`src/rtl/bcd_stream_decoder.sv`:
```
// bcd_stream_decoder: unpacks a packed multi-digit BCD word into one-hot digits, LSD first
module bcd_stream_decoder #(
  parameter int NUM_DIGITS = 4,
  parameter int IDX_W = 2
) (
  input  logic                    clk,
  input  logic                    rst_n,
  input  logic                    in_valid,
  output logic                    in_ready,
  input  logic [4*NUM_DIGITS-1:0] in_bcd,
  output logic                    out_valid,
  input  logic                    out_ready,
  output logic [9:0]              out_onehot,
  output logic [IDX_W-1:0]        out_idx,
  output logic                    out_last,
  output logic                    out_err
);
  typedef enum logic {IDLE, EMIT} state_t;
  localparam logic [IDX_W-1:0] LAST = IDX_W'(NUM_DIGITS - 1);
  state_t state, state_n;
  logic [4*NUM_DIGITS-1:0] sh, sh_n;
  logic [IDX_W-1:0] idx, idx_n;
  logic [3:0] digit;
  logic act;
  always_ff @(posedge clk) begin
    if (!rst_n) begin
      state <= IDLE;
      sh <= '0;
      idx <= '0;
    end else begin
      state <= state_n;
      sh <= sh_n;
      idx <= idx_n;
    end
  end
  // the current digit always sits in the low nibble; each handshake shifts the next one down
  always_comb begin
    state_n = state;
    sh_n = sh;
    idx_n = idx;
    if (state == IDLE && in_valid) begin
      state_n = EMIT;
      sh_n = in_bcd;
      idx_n = '0;
    end else if (state == EMIT && out_ready) begin
      state_n = (idx == LAST) ? IDLE : EMIT;
      sh_n = sh >> 4;
      idx_n = (idx == LAST) ? '0 : idx + 1'b1;
    end
  end
  assign digit = sh[3:0];
  assign act = rst_n && state == EMIT;
  assign in_ready = rst_n && state == IDLE;
  assign out_valid = act;
  assign out_onehot = (act && digit < 4'd10) ? 10'(1) << digit : '0;
  assign out_err = act && digit >= 4'd10;
  assign out_idx = act ? idx : '0;
  assign out_last = act && idx == LAST;
endmodule
```
`config.mk`:
```
export PLATFORM = ihp-sg13g2
export DESIGN_NAME = bcd_stream_decoder
export DESIGN_NICKNAME = d
export VERILOG_FILES = /design/src/rtl/bcd_stream_decoder.sv
export SDC_FILE = /design/constraint.sdc
export NUM_CORES = 1
export LEC_CHECK = 0
export BUFFER_PORTS_ARGS = -buffer_cell sg13g2_buf_4
export CAP_MARGIN = 10
export CORE_AREA = 17 17 80 83
export CTS_CLUSTER_SIZE = 7
export DETAILED_ROUTE_END_ITERATION = 12
export DIE_AREA = 0 0 97 100
export PLACE_DENSITY = 0.82
export SYNTH_ARGS = -nofsm -noshare
export SYNTH_HDL_FRONTEND = slang
export SYNTH_SLANG_ARGS = --single-unit
```
`constraint.sdc`:
```
create_clock -name clk -period 2 [get_ports clk]
set_clock_uncertainty 0.1 [all_clocks]
set_input_delay 0.2 -clock clk [delete_from_list [all_inputs] [get_ports clk]]
set_output_delay 0.2 -clock clk [all_outputs]
set_load 0.05 [all_outputs]
```
==> results of run 1 <==
==> layout make-up <==
| type | instances | area, µm² | share of cell area |
|---|---|---|---|
| Clock inverter | 1 | 5.44 | 0.00201 |
| Sequential cell | 19 | 931 | 0.343 |
| Clock buffer | 5 | 45.4 | 0.0167 |
| Inverter | 26 | 143 | 0.0528 |
| Tie cell | 19 | 138 | 0.0508 |
| Timing Repair Buffer | 43 | 566 | 0.209 |
| Multi-Input combinational cell | 83 | 885 | 0.326 |
==> layout by cell type, fill, tap and decap left out <==
cell type and count:
buf_2 5, buf_1 8, xor2_1 2, nand3_1 5, buf_4 35, nand2_2 1, nor3_1 2, and2_1 3
mux2_1 5, nand2_1 14, dfrbpq_1 19, a21oi_1 13, o21ai_1 12, mux2_2 7, inv_1 26, nor2b_2 1
inv_2 1, tiehi 19, nor4_1 4, a21oi_2 5, nor2_1 8, nand2b_1 1
==> tightest hold or removal path: stages <==
cell and delay [ns]:
buf_4 0.06, nand2_1 0.03, a21oi_1 0.05
==> cells by family after synthesis <==
group	Yosys count	share of synthesized area
AO/OA/AOI/OAI	30	0.143
XOR/XNOR	2	0.0139
buffers and inverters	32	0.128
flip-flops	19	0.445
multiplexers	12	0.110
other	1	0.00347
AND/OR/NAND/NOR	39	0.156
==> worst paths after layout <==
| path | slack, ns | end | from |
|---|---|---|---|
| setup / recovery | 0.57 | out_onehot[7] | state$_SDFFE_PN0P_ |
| hold / removal | 0.07 | sh[14]$_SDFFE_PN0P_ | in_bcd[14] |
| setup reg to reg | 0.77 | sh[5]$_SDFFE_PN0P_ | state$_SDFFE_PN0P_ |
| hold reg to reg | 0.22 | sh[12]$_SDFFE_PN0P_ | sh[12]$_SDFFE_PN0P_ |
==> sequential cells by signal, indices dropped and copies added (netlist names) <==
name	cells
state	1
sh	16
idx	2
==> power groups by stage <==
| stage | Clock, µW | Combinational, µW | Sequential [µW] |
|---|---|---|---|
| finish | 132 | 125 | 558 |
| global route | 154 | 137 | 559 |
| CTS | 136 | 125 | 558 |
| detailed placement | 0 | 124 | 567 |
| global placement | 0 | 120 | 565 |
| floorplan | 0 | 92.9 | 563 |
==> metal layers <==
metal | wire length, µm | vias up | global-route usage | part of all wire
Metal1 | - | 553 | - | -
Metal2 | 2400 | 420 | 0.184 | 0.60
Metal3 | 1510 | 12 | 0.0790 | 0.38
Metal4 | 58 | 0 | 0 | 0.015
Metal5 | 0 | - | 0 | 0
==> metrics by stage <==
stage	hold slack, ns	power, µW	setup WS, ns
6_report	0.0705	816	0.567
2_1_floorplan	0.175	656	0.619
5_1_grt	0.0437	850	0.435
3_5_place_dp	0.203	690	0.799
4_1_cts	0.0678	819	0.574
3_3_place_gp	0.187	685	0.836
==> cell usage after synthesis <==
| library cell | instances |
|---|---|
| a21oi_1 | 13 |
| a21oi_2 | 5 |
| and2_1 | 3 |
| buf_1 | 1 |
| buf_16 | 1 |
| buf_2 | 1 |
| buf_4 | 1 |
| buf_8 | 2 |
| dfrbpq_1 | 19 |
| inv_1 | 25 |
| inv_2 | 1 |
| mux2_1 | 5 |
| mux2_2 | 7 |
| nand2_1 | 14 |
| nand2_2 | 1 |
| nand2b_1 | 1 |
| nand3_1 | 5 |
| nor2_1 | 8 |
| nor2b_2 | 1 |
| nor3_1 | 2 |
| nor4_1 | 4 |
| o21ai_1 | 12 |
| tiehi | 1 |
| xor2_1 | 2 |
==> results.toml, run 1 <==
[worst_hold_path]
hp-class = "in2reg"
holdPathStages = 3

[finish]
final_cell_area_um2 = 2710
drive_gt1_frac = 0.281
fin_util = 0.719
area_growth_pct = 29.9
n_fill_cell = 187
fin_cells = 196
diodes = 0
nNetsFinal = 217

[pwr]
switching_share = 0.194
p_per_area_nw_per_um2 = 301
power_frac_seq = 0.684
max-vdd-ir-drop_mv = 3.59
p_sw_uw = 158
cellLeakagePower_uw = 0.0823
p_clk_frac = 0.162
combPwrFrac = 0.153
p_int_uw = 658

[cts]
clk_pin_slew_ns = 0.06
cts_tree = "done"
worst_skew_pair.late_latency_ns = 0.19
root_buffer = "buf_2"
hold_buffers = 0
cts_setup_buffers = 0
h-tree-depth = 2
cts_buffers = 5
cts_sinks = 19
clockBufferDepth = 2
cts_resized = 0

[sta]
fin_setup_tns_ns = 0
hold_violations = 0
final.period_utilization = 0.717
fin_crit_ns = 1.43
relSlewSlack = 0.911
finalSetupViolations = 0
drv_fanout = 0
rsz0062_at_grt = "no"
worst_pin_slew_ns = 0.223
maxSlewViolCount = 0
fmax_mhz = 698

[place]
hpwl_um = 3320
numPortBuffers = 35
place_inst = 190
postPlaceCellArea_um2 = 2660
place.gp.congestion = 0.490

[synthesis]
synth-warning-count = 1
syn_area_um2 = 2090
synth_seq_cells = 19
yosys-top-cells-area = "dfrbpq_1, mux2_2, inv_1"
synth.avg_cell_area_um2 = 15.5
synthCells = 135
synth_top_area_cell = "dfrbpq_1"
ys_types = 24
seq_area_frac_synth = 0.445
yosysTopAreaCellShare = 0.445

[setup_path]
crit_path_max_incr_delay_ns = 0.27
end_kind = "output port"
critPathKind = "reg2out"
cp_top_family = "simple AND/OR/NAND/NOR gates"
r2r.worst_path.cells = 5
crit_cells = 5
path_cells = "nand2_2, inv_2, nand3_1, nor2_1, buf_4"
worstPathArrival_ns = 1.13
critPathMaxFanout = 7
critPathSlowestCell = "dfrbpq_1"
cp.buffers_inverters = 2
cp.required_ns = 1.70
crit_path_start_kind = "flop"

[global_routing]
grt_pass1_vias = 997
grt_max_degree = 9
antenna_found_initial = 0
grt_pass1_wl_um = 6260
track_usage = 0.0616
gr-total-overflow = 0

[die]
rows = 16
dieArea_um2 = 9700
fp.dieH_um = 100
fp.dieW_um = 97
initial_core_util = 0.554
coreArea_um2 = 3770
num_tap_cells = 0
ioPinCount = 36

[route]
detail_route.wl_per_cell_um = 20.3
antenna_left = 0
firstDrtPassIters = 4
viasPerCell = 5.03
drt_iter0_drc = 55
drt-total-wl_um = 3970
drc_errors = 0
via_count = 985

[outcome]
status = "completed"

[flow_run]
maxCapViolCount = 0
Power figures use the tool's default switching activity.
==> inputs of run 2 (changes only) <==
--- a/config.mk
+++ b/config.mk
@@ -5,13 +5,14 @@
 export SDC_FILE = /design/constraint.sdc
 export NUM_CORES = 1
 export LEC_CHECK = 0
+export ABC_AREA = 1
 export BUFFER_PORTS_ARGS = -buffer_cell sg13g2_buf_4
 export CAP_MARGIN = 10
-export CORE_AREA = 17 17 80 83
+export CORE_MARGIN = 17
+export CORE_UTILIZATION = 52
 export CTS_CLUSTER_SIZE = 7
 export DETAILED_ROUTE_END_ITERATION = 12
-export DIE_AREA = 0 0 97 100
-export PLACE_DENSITY = 0.82
+export PLACE_DENSITY = 0.81
 export SYNTH_ARGS = -nofsm -noshare
 export SYNTH_HDL_FRONTEND = slang
 export SYNTH_SLANG_ARGS = --single-unit
==> constraint.sdc (replaced) <==
create_clock -name clk -period 1.37 [get_ports clk]
set_clock_uncertainty 0.1 [all_clocks]
set_input_delay 0.137 -clock clk [delete_from_list [all_inputs] [get_ports clk]]
set_output_delay 0.137 -clock clk [all_outputs]
set_load 0.05 [all_outputs]
==> results.toml, run 2 <==
[outcome]
status = "completed"

[cts]
cts_tree = "done"
cts_sinks = 19
clockBufferDepth = 2
cts_buffers = 5
h-tree-depth = 2
worst_skew_pair.late_latency_ns = 0.19
clk_pin_slew_ns = 0.06
root_buffer = "buf_2"

[finish]
largest-register = "sh"
drive_gt1_frac = 0.233
largest_reg_flops = 16
n_fill_cell = 166
fin_cells = 215
nNetsFinal = 236
fin_util = 0.779
final_common_cell = "buf_4"
final_cell_mix = "buf_4, nand2_1, inv_1"
ff_latch_area_um2 = 933
diodes = 0
reg_top3 = "sh (16), idx (2), state (1)"
area_growth_pct = 35.7
multi_input_area_um2 = 860

[global_routing]
grt_pass1_wl_um = 6860
track_usage = 0.0683
gr-total-overflow = 0
grt_pass1_vias = 1092
antenna_found_initial = 0
grt_max_degree = 9

[pwr]
p_per_area_nw_per_um2 = 447
p_total_uw = 1210
max-vdd-ir-drop_mv = 4.69
cellLeakagePower_uw = 0.0657

[setup_path]
critPathKind = "reg2out"
end_kind = "output port"
critPathMaxFanout = 5
path_cells = "nand2_2, inv_4, nand3_1, buf_1, nor3_1, buf_4"
crit_start = "state$_SDFFE_PN0P_"
critPathSlowestCell = "dfrbpq_2"
crit_path_max_incr_delay_ns = 0.23
cp_top_family = "buffers and inverters"
crit_path_start_kind = "flop"
cp.required_ns = 1.13
timing.rr.start = "state$_SDFFE_PN0P_"
worstPathArrival_ns = 1.06
cp.buffers_inverters = 3

[flow_run]
maxCapViolCount = 0

[worst_hold_path]
hp-class = "in2reg"
min_from = "in_bcd[12]"

[sta]
fin_hold_ws_ns = 0.0307
relSlewSlack = 0.929
maxSlewViolCount = 0
drv_fanout = 0
fmax_mhz = 770
worst_pin_slew_ns = 0.178
finalSetupViolations = 0
final.period_utilization = 0.948
fin_setup_tns_ns = 0
fin_crit_ns = 1.30
hold_violations = 0

[die]
dieArea_um2 = 9220
fp.dieW_um = 96.0
ioPinCount = 36
coreArea_um2 = 3480
rows = 15
num_tap_cells = 0
fp.dieH_um = 96.0
initial_core_util = 0.574

[synthesis]
synth_seq_cells = 19
yosys-top-cells-area = "dfrbpq_1, nand2_1, inv_1"
syn_area_um2 = 2000
synth.avg_cell_area_um2 = 13.2
synth_common_cells = "nand2_1, inv_1, dfrbpq_1"
synthCells = 151
seq_area_frac_synth = 0.466
synth_top_area_cell = "dfrbpq_1"
ys.flop_type = "dfrbpq_1"
synth.most_common_cell = "nand2_1"
ys_types = 20
yosysTopAreaCellShare = 0.466
synth-warning-count = 1

[route]
via_count = 1097
drc_errors = 0
wl_metal2_um = 2390
drt-total-wl_um = 4160
viasPerCell = 5.10
metal4_length_um = 95
antenna_left = 0
detail_route.wl_per_cell_um = 19.3
drt_iter0_drc = 65
wl_metal3_um = 1670
firstDrtPassIters = 4

[place]
hpwl_um = 3450
place_inst = 207
numPortBuffers = 35
place.gp.congestion = 0.484
[run 2: changes by cell type in the layout (fill, tap and decap cells not counted), sizes merged, moves of 3 or more]
cell and delta:
nand2 +18, mux2 -12, nand2b +10, a21oi -7, nor3 +6, a22oi +4, and2 -3, nor2 +3
[run 2: per-layer routing]
metal,global-route usage,share of wire,vias up
Metal1,-,-,598
Metal2,0.191,0.57,478
Metal3,0.0941,0.40,21
Metal4,0.00161,0.023,0
Metal5,0,0,-
[run 2: cell type report]
class | count | area share
Inverter | 28 | 0.0609
Tie cell | 19 | 0.0508
Multi-Input combinational cell | 100 | 0.317
Timing Repair Buffer | 43 | 0.209
Clock buffer | 5 | 0.0167
Sequential cell | 19 | 0.344
Clock inverter | 1 | 0.00201
[run 2: stage by stage]
step,worst slack [ns],area [µm²]
after floorplan,-0.0768,2130
after global placement,0.286,2640
after detailed placement,0.188,2640
after CTS,0.0168,2700
after global routing,-0.0128,2710
final,0.0707,2710
[run 2: cells by family (layout without fill, tap and decap cells)]
kind of cell	Yosys count	after routing	synth area share
buffers and inverters	31	77	0.103
other	1	19	0.00363
and+or+nand+nor	72	72	0.298
AOI/OAI and AO/OA	28	28	0.131
DFF	19	19	0.466
[run 2: repair_timing]
item                       in CTS  in global routing
gates resized for setup         1                  1
hold buffers                    0                  0
setup endpoints to repair       5                  9
setup buffers                   0                  2
[run 2: worst reg2reg max path, stage delays in order, from the launching register on]
cell	delay [ns]
dfrbpq_2	0.22
nand2_2	0.07
buf_1	0.16
buf_1	0.19
nand2b_1	0.10
a21oi_1	0.09
nor2_1	0.05
[run 2: final timing paths]
kind                                            end  slack [ns]  depth (start not counted)
worst max-delay path                  out_onehot[1]        0.07                          6
worst min-delay path            sh[12]$_SDFFE_PN0P_        0.03                          3
worst max register to register   sh[2]$_SDFFE_PN0P_        0.28                          6
worst min register to register   sh[9]$_SDFFE_PN0P_        0.20                          2
[run 2: where the power goes]
| part | total [µW] | switching (µW) | internal [µW] |
|---|---|---|---|
| clock network | 190 | 116 | 74.7 |
| logic | 196 | 115 | 80.2 |
| registers | 828 | 23.6 | 804 |
| total | 1210 | 255 | 959 |
==> inputs of run 3 (changes only) <==
--- a/config.mk
+++ b/config.mk
@@ -9,10 +9,10 @@
 export BUFFER_PORTS_ARGS = -buffer_cell sg13g2_buf_4
 export CAP_MARGIN = 10
 export CORE_MARGIN = 17
-export CORE_UTILIZATION = 52
+export CORE_UTILIZATION = 47
 export CTS_CLUSTER_SIZE = 7
 export DETAILED_ROUTE_END_ITERATION = 12
-export PLACE_DENSITY = 0.81
+export PLACE_DENSITY = 0.77
 export SYNTH_ARGS = -nofsm -noshare
 export SYNTH_HDL_FRONTEND = slang
 export SYNTH_SLANG_ARGS = --single-unit
==> constraint.sdc (replaced) <==
create_clock -name clk -period 1.15 [get_ports clk]
set_clock_uncertainty 0.1 [all_clocks]
set_input_delay 0.115 -clock clk [delete_from_list [all_inputs] [get_ports clk]]
set_output_delay 0.115 -clock clk [all_outputs]
set_load 0.05 [all_outputs]
==> results.toml, run 3 (synthesized netlist as in run 2, its figures left out) <==
[place]
place.gp.congestion = 0.472
hpwl_um = 3420
postPlaceCellArea_um2 = 2730
place_ws_ns = 0.0545
numPortBuffers = 35

[global_routing]
grt_pass1_vias = 1126
track_usage = 0.0634
gr-total-overflow = 0
antenna_found_initial = 0
grt_max_degree = 9
grt_pass1_wl_um = 6820

[setup_path]
crit_path_start_kind = "flop"
end_kind = "output port"
critPathSlowestCell = "dfrbpq_2"
worstPathArrival_ns = 0.92
r2r.worst_path.cells = 7
critPathKind = "reg2out"
path_cells = "nand2_2, inv_4, nand2_1, nor4_1, buf_4"
cp.required_ns = 0.94
crit_path_max_incr_delay_ns = 0.21
critPathMaxFanout = 5

[sta]
drv_fanout = 0
fin_crit_ns = 1.14
relSlewSlack = 0.939
worst_slack_ns = 0.0121
worst_pin_slew_ns = 0.153
fin_hold_ws_ns = 0.0476
maxSlewViolCount = 0
fmax_mhz = 879
final.period_utilization = 0.990
hold_violations = 0
rsz0062_at_grt = "yes"
finalSetupViolations = 0

[outcome]
status = "completed"

[finish]
reg_top3 = "sh (16), idx (2), state (1)"
final_cell_area_um2 = 3000
largest_reg_flops = 16
nNetsFinal = 249
fin_util = 0.767
area_growth_pct = 50.3
n_fill_cell = 182
final_cell_mix = "nand2_1, buf_4, inv_1"
drive_gt1_frac = 0.274
diodes = 0
largest-register = "sh"

[route]
drc_errors = 0
detail_route.wl_per_cell_um = 19.2
antenna_left = 0
drt-total-wl_um = 4410
drt_iter0_drc = 95
firstDrtPassIters = 4
via_count = 1148
viasPerCell = 4.99

[cts]
clk_pin_slew_ns = 0.07
root_buffer = "buf_2"
cts_sinks = 19
cts_tree = "done"
worst_skew_pair.late_latency_ns = 0.19
cts_buffers = 5
h-tree-depth = 2
clockBufferDepth = 2

[pwr]
cellLeakagePower_uw = 0.0802
max-vdd-ir-drop_mv = 5.47
p_per_area_nw_per_um2 = 506
p_total_uw = 1520

[die]
initial_core_util = 0.510
ioPinCount = 36
coreArea_um2 = 3920
fp.dieW_um = 99.2
dieArea_um2 = 9850
num_tap_cells = 0
rows = 16
fp.dieH_um = 99.2

[worst_hold_path]
hp-class = "in2reg"
holdPathStages = 3

[flow_run]
maxCapViolCount = 0
run 3: cell count changes in the layout (fill, tap and decap cells not counted), moves of 2 or more:
cell / previous run / this run
dlygate4sd3_1: 0 / 2
buf_8: 0 / 9
buf_4: 35 / 29
buf_1: 8 / 17
nor3_1: 8 / 0
nor3_2: 0 / 8
run 3: layer usage:
metal   wire (µm)  global-route usage  part of all wire  up-vias
Metal1          -                   -                 -      631
Metal3       1630              0.0867              0.37       26
Metal4        162                   0             0.037        0
Metal2       2620               0.179              0.59      491
Metal5          0                   0                 0        -
run 3: worst max-delay path, delay by kind of cell, from the launching register on:
kind	cells	cell delay (ns)
simple gates	3	0.30
buf+inv	2	0.22
flops	1	0.21
run 3: final cells by class:
cell class	instances	area, µm²	share of cell area
Clock buffer	7	59.9	0.0199
Clock inverter	1	5.44	0.00181
Inverter	28	165	0.0550
Multi-Input combinational cell	100	918	0.306
Sequential cell	19	934	0.311
Tie cell	19	138	0.0459
Timing Repair Buffer	56	784	0.261
run 3: where the power goes:
| part | switching, µW | internal (µW) | total (µW) |
|---|---|---|---|
| Combinational | 160 | 123 | 284 |
| Clock | 150 | 109 | 259 |
| Sequential | 21.9 | 957 | 979 |
| Total | 332 | 1190 | 1520 |
run 3: timing repair:
action	in CTS	in global routing
cloned	0	0
pin swaps	2	4
hold buffers	2	0
setup buffers	4	6
endpoints found under the hold margin	2	0
resized for setup	1	8
endpoints found under the setup margin	10	22
run 3: worst paths after layout:
kind	endpoint	slack, ns	start
worst max-delay path	out_onehot[9]	0.01	state$_SDFFE_PN0P_
worst min-delay path	state$_SDFFE_PN0P_	0.05	in_valid
worst max register to register	sh[14]$_SDFFE_PN0P_	0.08	state$_SDFFE_PN0P_
worst min register to register	sh[15]$_SDFFE_PN0P_	0.20	sh[15]$_SDFFE_PN0P_
run 3: stage by stage:
| step | cells | TNS [ns] |
|---|---|---|
| 2_1_floorplan | 169 | -0.372 |
| 3_3_place_gp | 210 | 0 |
| 3_5_place_dp | 210 | 0 |
| 4_1_cts | 224 | 0 |
| 5_1_grt | 230 | -0.562 |
| 6_report | 230 | 0 |
